[config.mk]
export PLATFORM = asap7
export DESIGN_NAME = scr1_axil_mem_arbiter
export DESIGN_NICKNAME = d
export VERILOG_FILES = /design/src/rtl/scr1_axil_mem_arbiter.sv
export SDC_FILE = /design/constraint.sdc
export NUM_CORES = 1
export LEC_CHECK = 0
export ABC_AREA = 1
export CAP_MARGIN = 20
export CORE_ASPECT_RATIO = 1.2
export CORE_UTILIZATION = 45
export CORNER = WC
export DETAILED_ROUTE_END_ITERATION = 6
export DONT_BUFFER_PORTS = 1
export SLEW_MARGIN = 25
export SYNTH_ARGS = -nofsm -noshare
export SYNTH_HDL_FRONTEND = slang
export SYNTH_SLANG_ARGS = --single-unit
[constraint.sdc]
# times in ps, capacitances in fF
create_clock -name clk -period 410 [get_ports clk]
set_input_delay 20.5 -clock clk [delete_from_list [all_inputs] [get_ports clk]]
set_output_delay 20.5 -clock clk [all_outputs]
set_load 5 [all_outputs]
[src/rtl/scr1_axil_mem_arbiter.sv]
// rtl/scr1_axil_mem_arbiter.sv - N-master to 1-slave AXI4-Lite arbiter for the SCR1 memory port
// Ports:
//   clk, rst_n            core clock, asynchronous active-low reset
//   m_ar_* / m_r_*        per-master read address and read data channels (packed, master i at slice i)
//   m_aw_* / m_w_* / m_b_* per-master write address, write data and write response channels
//   s_ar_* / s_r_*        shared slave-side read channels
//   s_aw_* / s_w_* / s_b_* shared slave-side write channels
module scr1_axil_mem_arbiter #(
  parameter int NUM_M    = 2,
  parameter int ADDR_W   = 32,
  parameter int DATA_W   = 32,
  parameter int ARB_MODE = 0
) (
  input  logic                      clk,
  input  logic                      rst_n,
  input  logic [NUM_M*ADDR_W-1:0]   m_ar_addr,
  input  logic [NUM_M-1:0]          m_ar_valid,
  output logic [NUM_M-1:0]          m_ar_ready,
  output logic [DATA_W-1:0]         m_r_data,
  output logic [1:0]                m_r_resp,
  output logic [NUM_M-1:0]          m_r_valid,
  input  logic [NUM_M-1:0]          m_r_ready,
  input  logic [NUM_M*ADDR_W-1:0]   m_aw_addr,
  input  logic [NUM_M-1:0]          m_aw_valid,
  output logic [NUM_M-1:0]          m_aw_ready,
  input  logic [NUM_M*DATA_W-1:0]   m_w_data,
  input  logic [NUM_M*DATA_W/8-1:0] m_w_strb,
  input  logic [NUM_M-1:0]          m_w_valid,
  output logic [NUM_M-1:0]          m_w_ready,
  output logic [1:0]                m_b_resp,
  output logic [NUM_M-1:0]          m_b_valid,
  input  logic [NUM_M-1:0]          m_b_ready,
  output logic [ADDR_W-1:0]         s_ar_addr,
  output logic                      s_ar_valid,
  input  logic                      s_ar_ready,
  input  logic [DATA_W-1:0]         s_r_data,
  input  logic [1:0]                s_r_resp,
  input  logic                      s_r_valid,
  output logic                      s_r_ready,
  output logic [ADDR_W-1:0]         s_aw_addr,
  output logic                      s_aw_valid,
  input  logic                      s_aw_ready,
  output logic [DATA_W-1:0]         s_w_data,
  output logic [DATA_W/8-1:0]       s_w_strb,
  output logic                      s_w_valid,
  input  logic                      s_w_ready,
  input  logic [1:0]                s_b_resp,
  input  logic                      s_b_valid,
  output logic                      s_b_ready
);

  localparam int IDX_W  = (NUM_M > 1) ? $clog2(NUM_M) : 1;
  localparam int STRB_W = DATA_W / 8;

  typedef enum logic [1:0] {RD_IDLE, RD_AR, RD_R} rd_state_t;
  typedef enum logic [1:0] {WR_IDLE, WR_AW_W, WR_B} wr_state_t;

  // Wrap by compare so non-power-of-2 master counts cycle correctly.
  function automatic logic [IDX_W-1:0] next_idx(input logic [IDX_W-1:0] idx);
    return (idx == IDX_W'(NUM_M - 1)) ? '0 : idx + 1'b1;
  endfunction

  // Fixed priority scans from 0; round-robin scans from the pointer, wrapping.
  function automatic logic [IDX_W-1:0] pick(input logic [NUM_M-1:0] req,
                                            input logic [IDX_W-1:0] ptr);
    logic [IDX_W-1:0] idx;
    logic [IDX_W-1:0] res;
    logic             found;
    res   = '0;
    found = 1'b0;
    idx   = (ARB_MODE == 1) ? ptr : '0;
    for (int k = 0; k < NUM_M; k++) begin
      if (!found && req[idx]) begin
        res   = idx;
        found = 1'b1;
      end
      idx = next_idx(idx);
    end
    return res;
  endfunction

  // ---------------- read path ----------------
  rd_state_t         rd_state, rd_state_nxt;
  logic [IDX_W-1:0]  rd_grant, rd_ptr, rd_win;
  logic [ADDR_W-1:0] rd_addr;

  assign rd_win = pick(m_ar_valid, rd_ptr);

  always_ff @(posedge clk or negedge rst_n) begin
    if (!rst_n) begin
      rd_state <= RD_IDLE;
      rd_grant <= '0;
      rd_ptr   <= '0;
      rd_addr  <= '0;
    end else begin
      rd_state <= rd_state_nxt;
      if (rd_state == RD_IDLE && |m_ar_valid) begin
        rd_grant <= rd_win;
        rd_addr  <= m_ar_addr[rd_win*ADDR_W +: ADDR_W];
      end
      if (ARB_MODE == 1 && rd_state == RD_R && s_r_valid && s_r_ready)
        rd_ptr <= next_idx(rd_grant);
    end
  end

  always_comb begin
    rd_state_nxt = rd_state;
    m_ar_ready   = '0;
    m_r_valid    = '0;
    m_r_data     = '0;
    m_r_resp     = '0;
    s_ar_valid   = 1'b0;
    s_ar_addr    = '0;
    s_r_ready    = 1'b0;
    case (rd_state)
      RD_IDLE: if (|m_ar_valid) rd_state_nxt = RD_AR;
      RD_AR: begin
        s_ar_valid = 1'b1;
        s_ar_addr  = rd_addr;
        // Master handshake completes together with the slave handshake.
        if (s_ar_ready) begin
          m_ar_ready[rd_grant] = 1'b1;
          rd_state_nxt         = RD_R;
        end
      end
      RD_R: begin
        s_r_ready           = m_r_ready[rd_grant];
        m_r_valid[rd_grant] = s_r_valid;
        m_r_data            = s_r_data;
        m_r_resp            = s_r_resp;
        if (s_r_valid && m_r_ready[rd_grant]) rd_state_nxt = RD_IDLE;
      end
      default: rd_state_nxt = RD_IDLE;
    endcase
  end

  // ---------------- write path ----------------
  wr_state_t         wr_state, wr_state_nxt;
  logic [IDX_W-1:0]  wr_grant, wr_ptr, wr_win;
  logic [ADDR_W-1:0] wr_addr;
  logic              aw_done, w_done, aw_fin, w_fin;

  assign wr_win = pick(m_aw_valid, wr_ptr);

  always_ff @(posedge clk or negedge rst_n) begin
    if (!rst_n) begin
      wr_state <= WR_IDLE;
      wr_grant <= '0;
      wr_ptr   <= '0;
      wr_addr  <= '0;
      aw_done  <= 1'b0;
      w_done   <= 1'b0;
    end else begin
      wr_state <= wr_state_nxt;
      if (wr_state == WR_IDLE && |m_aw_valid) begin
        wr_grant <= wr_win;
        wr_addr  <= m_aw_addr[wr_win*ADDR_W +: ADDR_W];
        aw_done  <= 1'b0;
        w_done   <= 1'b0;
      end
      if (wr_state == WR_AW_W) begin
        aw_done <= aw_fin;
        w_done  <= w_fin;
      end
      if (ARB_MODE == 1 && wr_state == WR_B && s_b_valid && s_b_ready)
        wr_ptr <= next_idx(wr_grant);
    end
  end

  always_comb begin
    wr_state_nxt = wr_state;
    m_aw_ready   = '0;
    m_w_ready    = '0;
    m_b_valid    = '0;
    m_b_resp     = '0;
    s_aw_valid   = 1'b0;
    s_aw_addr    = '0;
    s_w_valid    = 1'b0;
    s_w_data     = '0;
    s_w_strb     = '0;
    s_b_ready    = 1'b0;
    aw_fin       = aw_done;
    w_fin        = w_done;
    case (wr_state)
      WR_IDLE: if (|m_aw_valid) wr_state_nxt = WR_AW_W;
      WR_AW_W: begin
        // AW and W complete independently; each side is masked once done.
        s_aw_valid           = !aw_done;
        s_aw_addr            = wr_addr;
        m_aw_ready[wr_grant] = !aw_done && s_aw_ready;
        s_w_valid            = !w_done && m_w_valid[wr_grant];
        s_w_data             = m_w_data[wr_grant*DATA_W +: DATA_W];
        s_w_strb             = m_w_strb[wr_grant*STRB_W +: STRB_W];
        m_w_ready[wr_grant]  = !w_done && s_w_ready;
        aw_fin               = aw_done || (s_aw_valid && s_aw_ready);
        w_fin                = w_done || (s_w_valid && s_w_ready);
        if (aw_fin && w_fin) wr_state_nxt = WR_B;
      end
      WR_B: begin
        s_b_ready           = m_b_ready[wr_grant];
        m_b_valid[wr_grant] = s_b_valid;
        m_b_resp            = s_b_resp;
        if (s_b_valid && m_b_ready[wr_grant]) wr_state_nxt = WR_IDLE;
      end
      default: wr_state_nxt = WR_IDLE;
    endcase
  end

endmodule

==> flow_summary.json, run 1 <==
{
  "run_status": "finished, violations left",
  "violations_in_the_final_reports": "setup timing",
  "grt_overflow": 0,
  "slowest_stage": "DFFASRHQNx1",
  "multi_input_comb_area_um2": 47.5,
  "synthTopCellsByArea": "DFFASRHQNx1, AND3x1, AO21x1",
  "finalClockSkew_ps": 6.05,
  "timing.critical_path.to_type": "primary output",
  "postSynthCellCount": 625,
  "route.final.wire_length_um": 2600,
  "design.portCount": 404,
  "post-synth-top-area-cell": "DFFASRHQNx1",
  "worst_skew_pair.late_latency_ps": 91,
  "synthesis.area_um2": 75.8,
  "final_core_util": 0.660,
  "hold_violations": 0,
  "fp-row-count": 52,
  "switching_share": 0.480,
  "finish.net_count": 1178,
  "dp_hpwl_um": 1740,
  "numCtsBuffers": 9,
  "startpoint_type_of_the_worst_setup_path": "register",
  "timing.final.crit_period_ps": 410,
  "highest_layer": "M5",
  "dieHeight_um": 16.2,
  "cts_buffer_depth": 2,
  "grt_first_pass_wirelength_um": 3550,
  "avgViaCountPerCell": 7.18,
  "r2r_start": "wr_state[0]$_DFFE_PN0P_",
  "final_non_filler_cell_area_um2": 109,
  "cts-htree-levels": 3,
  "ir_drop_uv": 3260,
  "syn_to_final_growth_pct": 44.0,
  "place.port_buffers": 0,
  "rsz0062_at_grt": "yes",
  "grt_start_max_net_pins": 73,
  "synthesis.yosys.warnings": 1,
  "antennaDiodeCount": 0,
  "number_of_drc_markers_in_iteration_0": 197,
  "fill_cells": 765,
  "timing_worst_slew_pin_value_ps": 192,
  "floorplan.initialDensity": 0.459,
  "clock_power_share": 0.068,
  "post-route-drc-count": 0,
  "routed-wl-m3_um": 1220,
  "internal_power_uw": 771,
  "placement.cell_area_um2": 81.5,
  "setup_viol": 1,
  "pwr-share-comb": 0.710,
  "pwr-share-seq": 0.222,
  "drt-m2-wl_um": 733,
  "leakage_uw": 1.30,
  "timing.critical_path.slowest_cell_delay_ps": 127,
  "max-slew-margin-rel": 0.400,
  "final.period_utilization": 1.00,
  "netlist-cell-type-count": 25,
  "critPathRequiredTime_ps": 390,
  "synth_sequential_area_ratio": 0.360,
  "tritoncts": "built",
  "first_global_vias": 6822,
  "critical_path_peak_fanout": 27,
  "cts-root-buf": "BUFx4",
  "vias": 7428,
  "design.core.area_um2": 165,
  "hold_class": "input port to async pin",
  "dieArea_um2": 225,
  "drv_cap": 0,
  "clk_transition_reported_paths_ps": 36,
  "wire_per_inst_um": 2.51,
  "gp_congestion": 0.709,
  "path_cells": "INVx2 -> BUFx6f -> AND3x2",
  "timing.final.ws_setup_ps": -0.120,
  "register_area_um2": 27.3,
  "cellPowerDensity_nw_per_um2": 13600,
  "synth_seq_cells": 72,
  "dr_wl_m4_um": 431,
  "slew_viol_final": 0,
  "sw_pwr_uw": 712,
  "tritoncts_num_sinks": 72,
  "global_route_usage_over_all_layers": 0.123,
  "drt_first_pass_iters": 4,
  "synthDominantCellAreaShare": 0.360,
  "chipWidth_um": 13.8,
  "route.antenna.remaining_nets": 0,
  "critical_path_start": "rd_state[0]$_DFFE_PN0P_",
  "max_freq_ghz": 2.44,
  "timing.setup.critical_path_class": "register to primary output",
  "crit_arrival_ps": 390,
  "layout_cell_share_with_drive_strength_beyond_1": 0.492,
  "syn-mean-instance-area_um2": 0.121
}
-- worst max-delay path, delay by kind of cell (launching register included) --
family        cells  cell delay [ps]
buf+inv           2               85
flops             1              127
simple gates      1               73
-- worst paths after layout --
kind / to / slack [ps] / depth (start not counted)
worst max register to register: w_done$_DFFE_PN0P_ / 13 / 8
max in group asynchronous: wr_addr[12]$_DFFE_PN0P_ / 325 / 4
worst min-delay path: wr_addr[27]$_DFFE_PN0P_ / 4 / 4
worst min register to register: aw_done$_DFFE_PN0P_ / 113 / 1
worst max-delay path: s_ar_addr[15] / -0.1 / 3
min in group clk: rd_addr[9]$_DFFE_PN0P_ / 5 / 4
-- logic make-up (layout without fill, tap and decap cells) --
group	after synthesis	in the layout	share of synthesized area
and+or+nand+nor	263	263	0.304
AOI/OAI and AO/OA	179	180	0.237
buffers and inverters	110	343	0.0983
DFF	72	72	0.360
other	1	72	0.000577
-- power by group through the flow --
stage	clock network [µW]	logic, µW	registers [µW]
after floorplan	0	737	325
after global placement	0	797	331
after detailed placement	0	806	332
after CTS	102	921	326
after global routing	107	1080	334
final	100	1050	330
-- final cells by class --
class | count | area share
tie cells | 72 | 0.0289
repair buffers | 273 | 0.220
clock inverters | 5 | 0.00347
multi-input cells | 443 | 0.435
well taps | 104 | 0.0278
inverters | 54 | 0.0239
clock buffers | 11 | 0.0107
flip-flops and latches | 72 | 0.250
-- Yosys cell counts --
cell and n:
AND2x2 34, AND3x1 146, AO21x1 132, AO21x2 2, AO22x1 16, AO22x2 20
AO31x2 1, AOI21x1 3, BUFx12f 2, BUFx2 35, BUFx3 14, BUFx4f 1
BUFx6f 4, DFFASRHQNx1 72, INVx1 50, INVx2 2, INVx3 2, NAND2x1 5
NAND2x2 1, NOR2x1 76, OA21x2 2, OAI21x1 2, OAI22x1 1, OR3x1 1
TIEHIx1 1
-- per-stage QoR --
step | hold slack, ps | power (µW) | TNS [ps] | std cells | setup WS [ps]
after floorplan | -7.75 | 1060 | 0 | 696 | 49.7
after global routing | -0.267 | 1530 | -817 | 1034 | -14.0
final | 4.44 | 1480 | -0.120 | 1034 | -0.120
after detailed placement | -5.85 | 1140 | 0 | 794 | 21.8
after global placement | -5.13 | 1130 | 0 | 794 | 32.8
after CTS | -0.249 | 1350 | -16.7 | 985 | -8.57
-- registers in the layout, summed over array words and instances, names as in the netlist --
| register | flops |
|---|---|
| w_done | 1 |
| wr_state | 2 |
| wr_grant | 1 |
| aw_done | 1 |
| rd_addr | 32 |
| rd_state | 2 |
| rd_grant | 1 |
| wr_addr | 32 |
-- layer usage --
| metal | vias to the layer above | track usage |
|---|---|---|
| M3 | 787 | 0.243 |
| M6 | 0 | 0 |
| M1 | 2661 | - |
| M2 | 3748 | 0.225 |
| M7 | - | 0 |
| M5 | 0 | 0.0587 |
| M4 | 232 | 0.0820 |
-- placed cells by master (no fill, tap or decap), types with 2 or more instances in the layout --
cell,n
NOR2x1,64
AO21x2,2
OAI21x1,2
BUFx12f,7
AND3x4,43
AND3x1,74
BUFx6f,20
INVx1,45
OA21x2,2
AOI21x1,3
INVx2,4
BUFx4,10
TIEHIx1,72
INVx3,7
BUFx2,206
INVx4,2
NAND2x1,5
BUFx3,32
AND2x2,34
AO22x2,36
DFFASRHQNx1,72
AO21x1,133
BUFx8,3
NOR2x2,12
BUFx10,2
BUFx5,2
AND3x2,29
-- what timing repair did --
item	CTS	global route
setup buffers	9	9
cloned	1	13
pin swaps	1	17
hold buffers	165	27
endpoints found under the hold margin	143	25
setup endpoints to repair	136	155
Note: power is estimated with default switching activity, not from simulation.
==> run 2, diff against run 1 <==
REMOVE_ABC_BUFFERS = 1   (was unset)
==> flow_summary.json, run 2 (synthesis results as in run 1) <==
{
  "chipWidth_um": 13.8,
  "layout_common_cells": "BUFx2, AO21x1, DFFASRHQNx1, TIEHIx1, AND3x1",
  "crit_arrival_ps": 396,
  "path_cells": "BUFx3 -> NOR2x2 -> INVx5 -> BUFx12f -> NOR2x1 -> BUFx3",
  "tritoncts_num_sinks": 72,
  "design.portCount": 404,
  "clk_transition_reported_paths_ps": 37,
  "wire_per_inst_um": 2.68,
  "hold_path_end": "wr_addr[9]$_DFFE_PN0P_",
  "dieArea_um2": 225,
  "antennaDiodeCount": 0,
  "library_cell_appearing_most_often_on_the_critical_path": "BUFx3",
  "worst_skew_pair.late_latency_ps": 93,
  "hold_violations": 0,
  "syn_to_final_growth_pct": 50.2,
  "max-slew-margin-rel": 0.387,
  "floorplan.initialDensity": 0.459,
  "fill_cells": 794,
  "grt_overflow": 0,
  "regToRegEndpoint": "rd_addr[10]$_DFFE_PN0P_",
  "slew_viol_final": 0,
  "hold_class": "input port to register",
  "largestRegisters": "rd_addr x32, wr_addr x32",
  "rrSetupSlack_ps": -2,
  "final_common_cell": "BUFx2",
  "run_status": "finished, violations left",
  "route.antenna.remaining_nets": 0,
  "cts_buffer_depth": 2,
  "number_of_drc_markers_in_iteration_0": 250,
  "numCtsBuffers": 9,
  "tritoncts": "built",
  "worstHoldPathCells": 4,
  "layout_cell_share_with_drive_strength_beyond_1": 0.514,
  "vias": 7542,
  "setup_viol": 15,
  "design_power_total_uw": 1600,
  "rsz0062_at_grt": "yes",
  "timing.critical_path.to_type": "primary output",
  "timing.final.ws_setup_ps": -6.57,
  "dieHeight_um": 16.2,
  "global_route_usage_over_all_layers": 0.134,
  "slowest_stage": "DFFASRHQNx1",
  "post-route-drc-count": 0,
  "finalClockSkew_ps": 7.08,
  "final_non_filler_cell_area_um2": 114,
  "finish.net_count": 1169,
  "startpoint_type_of_the_worst_setup_path": "register",
  "timing.setup.critical_path_class": "register to primary output",
  "routed-wl-m3_um": 1150,
  "timing.final.crit_period_ps": 417,
  "cts-root-buf": "BUFx4",
  "critical_path_peak_fanout": 7,
  "place.port_buffers": 0,
  "max_freq_ghz": 2.40,
  "ir_drop_uv": 4560,
  "grt_start_max_net_pins": 73,
  "grt_first_pass_wirelength_um": 3750,
  "critPathRequiredTime_ps": 390,
  "final_core_util": 0.689,
  "cellPowerDensity_nw_per_um2": 14100,
  "violations_in_the_final_reports": "setup timing",
  "timing.critical_path.slowest_cell_delay_ps": 110,
  "design.core.area_um2": 165,
  "dr_wl_m4_um": 551,
  "route.final.wire_length_um": 2740,
  "hold-worst-slack_ps": 3.16,
  "placement.cell_area_um2": 83.0,
  "cts-htree-levels": 3,
  "register_area_um2": 27.3,
  "fp-row-count": 52,
  "drt_first_pass_iters": 4,
  "gp_congestion": 0.683,
  "leakage_uw": 1.43,
  "dp_hpwl_um": 1910,
  "worst-r2r-cell-count": 6,
  "avgViaCountPerCell": 7.36,
  "timing_worst_slew_pin_value_ps": 196,
  "first_global_vias": 6894,
  "r2r_start": "rd_state[0]$_DFFE_PN0P_",
  "pre_cts_slack_ps": 22.1,
  "drv_cap": 0,
  "drt-m2-wl_um": 786,
  "multi_input_comb_area_um2": 50.9,
  "worst_hold_startpoint": "m_aw_addr[41]",
  "final.period_utilization": 1.02
}
run 2: cell types whose count changed in the layout (fill, tap and decap cells not counted), sizes merged:
cell and delta:
INV -3, BUF -6
run 2: per-stage QoR:
step | std cells | setup TNS, ps
4_1_cts | 1000 | -9.74
5_1_grt | 1025 | -782
3_3_place_gp | 804 | 0
3_5_place_dp | 804 | 0
2_1_floorplan | 640 | -13552
6_report | 1025 | -20.3
run 2: worst max path at each step:
stage	cells after the start	from	slack, ps	endpoint
after floorplan	3	rd_state[1]$_DFFE_PN0P_	-221	m_ar_ready[0]
after global placement	5	rd_state[0]$_DFFE_PN0P_	32	rd_addr[30]$_DFFE_PN0P_
after detailed placement	5	rd_state[0]$_DFFE_PN0P_	22	rd_addr[10]$_DFFE_PN0P_
after CTS	5	wr_state[0]$_DFFE_PN0P_	-1	s_w_data[3]
after global routing	6	wr_state[0]$_DFFE_PN0P_	-19	s_aw_addr[9]
final	6	wr_state[0]$_DFFE_PN0P_	-7	s_aw_addr[9]
run 2: power breakdown:
group / total, µW / switching (µW) / internal, µW
sequential: 336 / 61.5 / 275
combinational: 1140 / 631 / 503
clock: 130 / 58.7 / 71.2
total: 1600 / 751 / 849
run 2: layout make-up:
| type | count | share of cell area |
|---|---|---|
| Clock buffer | 14 | 0.0168 |
| Clock inverter | 2 | 0.00154 |
| Inverter | 54 | 0.0229 |
| Multi-Input combinational cell | 443 | 0.447 |
| Sequential cell | 72 | 0.240 |
| Tap cell | 104 | 0.0266 |
| Tie cell | 72 | 0.0277 |
| Timing Repair Buffer | 264 | 0.217 |
run 2: worst max-delay path, delay by kind of cell (launching register included):
family	cells	cell delay (ps)
buffers and inverters	4	146
DFF	1	110
and+or+nand+nor	2	43
run 2: what timing repair did:
item,in CTS,in global routing
pin swaps,1,11
gates cloned,6,3
hold buffers,161,17
setup buffers,13,6
endpoints found under the hold margin,143,13
endpoints found under the setup margin,130,162
run 2: layer usage:
| layer | vias to the layer above | part of all wire | global-route usage |
|---|---|---|---|
| M5 | 14 | 0.079 | 0.0659 |
| M2 | 3830 | 0.29 | 0.255 |
| M4 | 230 | 0.20 | 0.113 |
| M7 | - | 0 | 0 |
| M3 | 817 | 0.42 | 0.226 |
| M6 | 8 | 0.012 | 0.0152 |
| M1 | 2643 | - | - |
==> run 3, diff against run 2 <==
MAX_ROUTING_LAYER = M5   (was unset)
==> flow_summary.json, run 3 (synthesis results as in run 1) <==
{
  "route.antenna.remaining_nets": 0,
  "floorplan.initialDensity": 0.459,
  "dp_hpwl_um": 1920,
  "rsz0062_at_grt": "yes",
  "design_power_total_uw": 1590,
  "final.period_utilization": 0.994,
  "largestRegisters": "rd_addr x32, wr_addr x32",
  "timing_worst_slew_pin_value_ps": 191,
  "grt_first_pass_wirelength_um": 3700,
  "design.core.area_um2": 165,
  "worst_skew_pair.late_latency_ps": 92,
  "design.portCount": 404,
  "cts_buffer_depth": 2,
  "chipWidth_um": 13.8,
  "worst_hold_startpoint": "m_ar_addr[33]",
  "clk_transition_reported_paths_ps": 38,
  "run_status": "finished, final reports clean",
  "finish.net_count": 1152,
  "wire_per_inst_um": 2.64,
  "critPathRequiredTime_ps": 390,
  "final_common_cell": "BUFx2",
  "cts-root-buf": "BUFx4",
  "syn_to_final_growth_pct": 48.3,
  "cts-htree-levels": 3,
  "number_of_drc_markers_in_iteration_0": 179,
  "global_route_usage_over_all_layers": 0.172,
  "crit_arrival_ps": 387,
  "antennaDiodeCount": 0,
  "cellPowerDensity_nw_per_um2": 14100,
  "pre_cts_slack_ps": 21.8,
  "pwr-share-comb": 0.716,
  "route.final.wire_length_um": 2660,
  "critical_path_start": "wr_state[1]$_DFFE_PN0P_",
  "library_cell_appearing_most_often_on_the_critical_path": "NOR2x2",
  "numCtsBuffers": 9,
  "dieHeight_um": 16.2,
  "setup_viol": 0,
  "startpoint_type_of_the_worst_setup_path": "register",
  "setup-tns-final_ps": 0,
  "gp_congestion": 0.746,
  "grt_overflow": 0,
  "clock_power_share": 0.074,
  "leakage_uw": 1.40,
  "internal_power_uw": 841,
  "critical_path_buf_inv_count": 5,
  "sw_pwr_uw": 744,
  "grt_start_max_net_pins": 73,
  "cp_top_family": "buffers and inverters",
  "finalClockSkew_ps": 7.54,
  "drv_cap": 0,
  "timing.critical_path.to_type": "primary output",
  "avgViaCountPerCell": 7.27,
  "hold_class": "input port to register",
  "pwr-share-seq": 0.210,
  "fp-row-count": 52,
  "vias": 7331,
  "slowest_stage": "DFFASRHQNx1",
  "path_cells": "BUFx3 -> INVx3 -> NOR2x2 -> INVx5 -> BUFx12f -> NOR2x2 -> BUFx6f",
  "critical_path_peak_fanout": 7,
  "place.port_buffers": 0,
  "timing.critical_path.slowest_cell_delay_ps": 97,
  "timing.final.ws_setup_ps": 2.26,
  "tritoncts": "built",
  "post-route-drc-count": 0,
  "tritoncts_num_sinks": 72,
  "timing.setup.critical_path_class": "register to primary output",
  "hold_violations": 0,
  "slew_viol_final": 0,
  "first_global_vias": 6831,
  "ir_drop_uv": 3750,
  "r2r_start": "rd_state[1]$_DFFE_PN0P_",
  "max_freq_ghz": 2.45,
  "drt_first_pass_iters": 4,
  "max-slew-margin-rel": 0.403,
  "timing.final.crit_period_ps": 408,
  "dieArea_um2": 225,
  "layout_common_cells": "BUFx2, AO21x1, DFFASRHQNx1, TIEHIx1",
  "switching_share": 0.469,
  "layout_cell_share_with_drive_strength_beyond_1": 0.494
}
-- run 3: routing by layer --
layer / part of all wire / up-vias / wire (µm) / global-route usage
M1: - / 2609 / - / -
M2: 0.33 / 3773 / 882 / 0.280
M3: 0.43 / 742 / 1140 / 0.227
M4: 0.18 / 207 / 466 / 0.0978
M5: 0.065 / 0 / 174 / 0.0534
M6: 0 / 0 / 0 / -
M7: 0 / - / 0 / -
-- run 3: metrics by stage --
step | hold slack (ps) | instances | area [µm²] | util
floorplan | -7.75 | 640 | 73.9 | -
global placement | -5.54 | 804 | 83.0 | 0.502
global route | 0.0470 | 1008 | 112 | 0.680
finish | 1.18 | 1008 | 112 | 0.680
CTS | 0.460 | 990 | 104 | 0.630
detailed placement | -5.94 | 804 | 83.0 | 0.502
-- run 3: worst paths after layout --
| kind | to | slack [ps] | depth (start not counted) |
|---|---|---|---|
| setup / recovery | s_aw_addr[18] | 2 | 7 |
| hold / removal | rd_addr[1]$_DFFE_PN0P_ | 1 | 4 |
| setup reg to reg | rd_addr[10]$_DFFE_PN0P_ | 8 | 6 |
| hold reg to reg | wr_addr[16]$_DFFE_PN0P_ | 115 | 2 |
| max in group asynchronous | rd_addr[22]$_DFFE_PN0P_ | 333 | 4 |
| min in group asynchronous | wr_addr[10]$_DFFE_PN0P_ | 12 | 4 |
-- run 3: timing repair --
| action | CTS | global route |
|---|---|---|
| pin swaps | 2 | 38 |
| endpoints found under the setup margin | 131 | 162 |
| hold endpoints to repair | 143 | 5 |
| hold buffers | 152 | 6 |
| setup buffers | 12 | 5 |
| cloned | 6 | 7 |
-- run 3: power groups by stage --
stage	sequential (µW)	clock, µW	combinational (µW)
floorplan	341	0	659
global placement	328	0	838
detailed placement	330	0	847
CTS	325	118	1000
global route	339	124	1170
finish	334	117	1140
-- run 3: worst reg2reg max path, stage delays in order, from the launching register on --
cell and delay, ps:
DFFASRHQNx1 111, BUFx2 43, NAND2x1 28, AO21x2 63
BUFx3 61, AND2x2 42, AO21x1 24
-- run 3: final cells by class --
type | count | area (µm²)
fill | 815 | 52.9
multi-input combinational | 443 | 51.0
sequential | 72 | 27.3
timing repair buffer | 247 | 23.4
tie | 72 | 3.15
tap | 104 | 3.03
inverter | 54 | 2.62
clock buffer | 13 | 1.60
clock inverter | 3 | 0.248
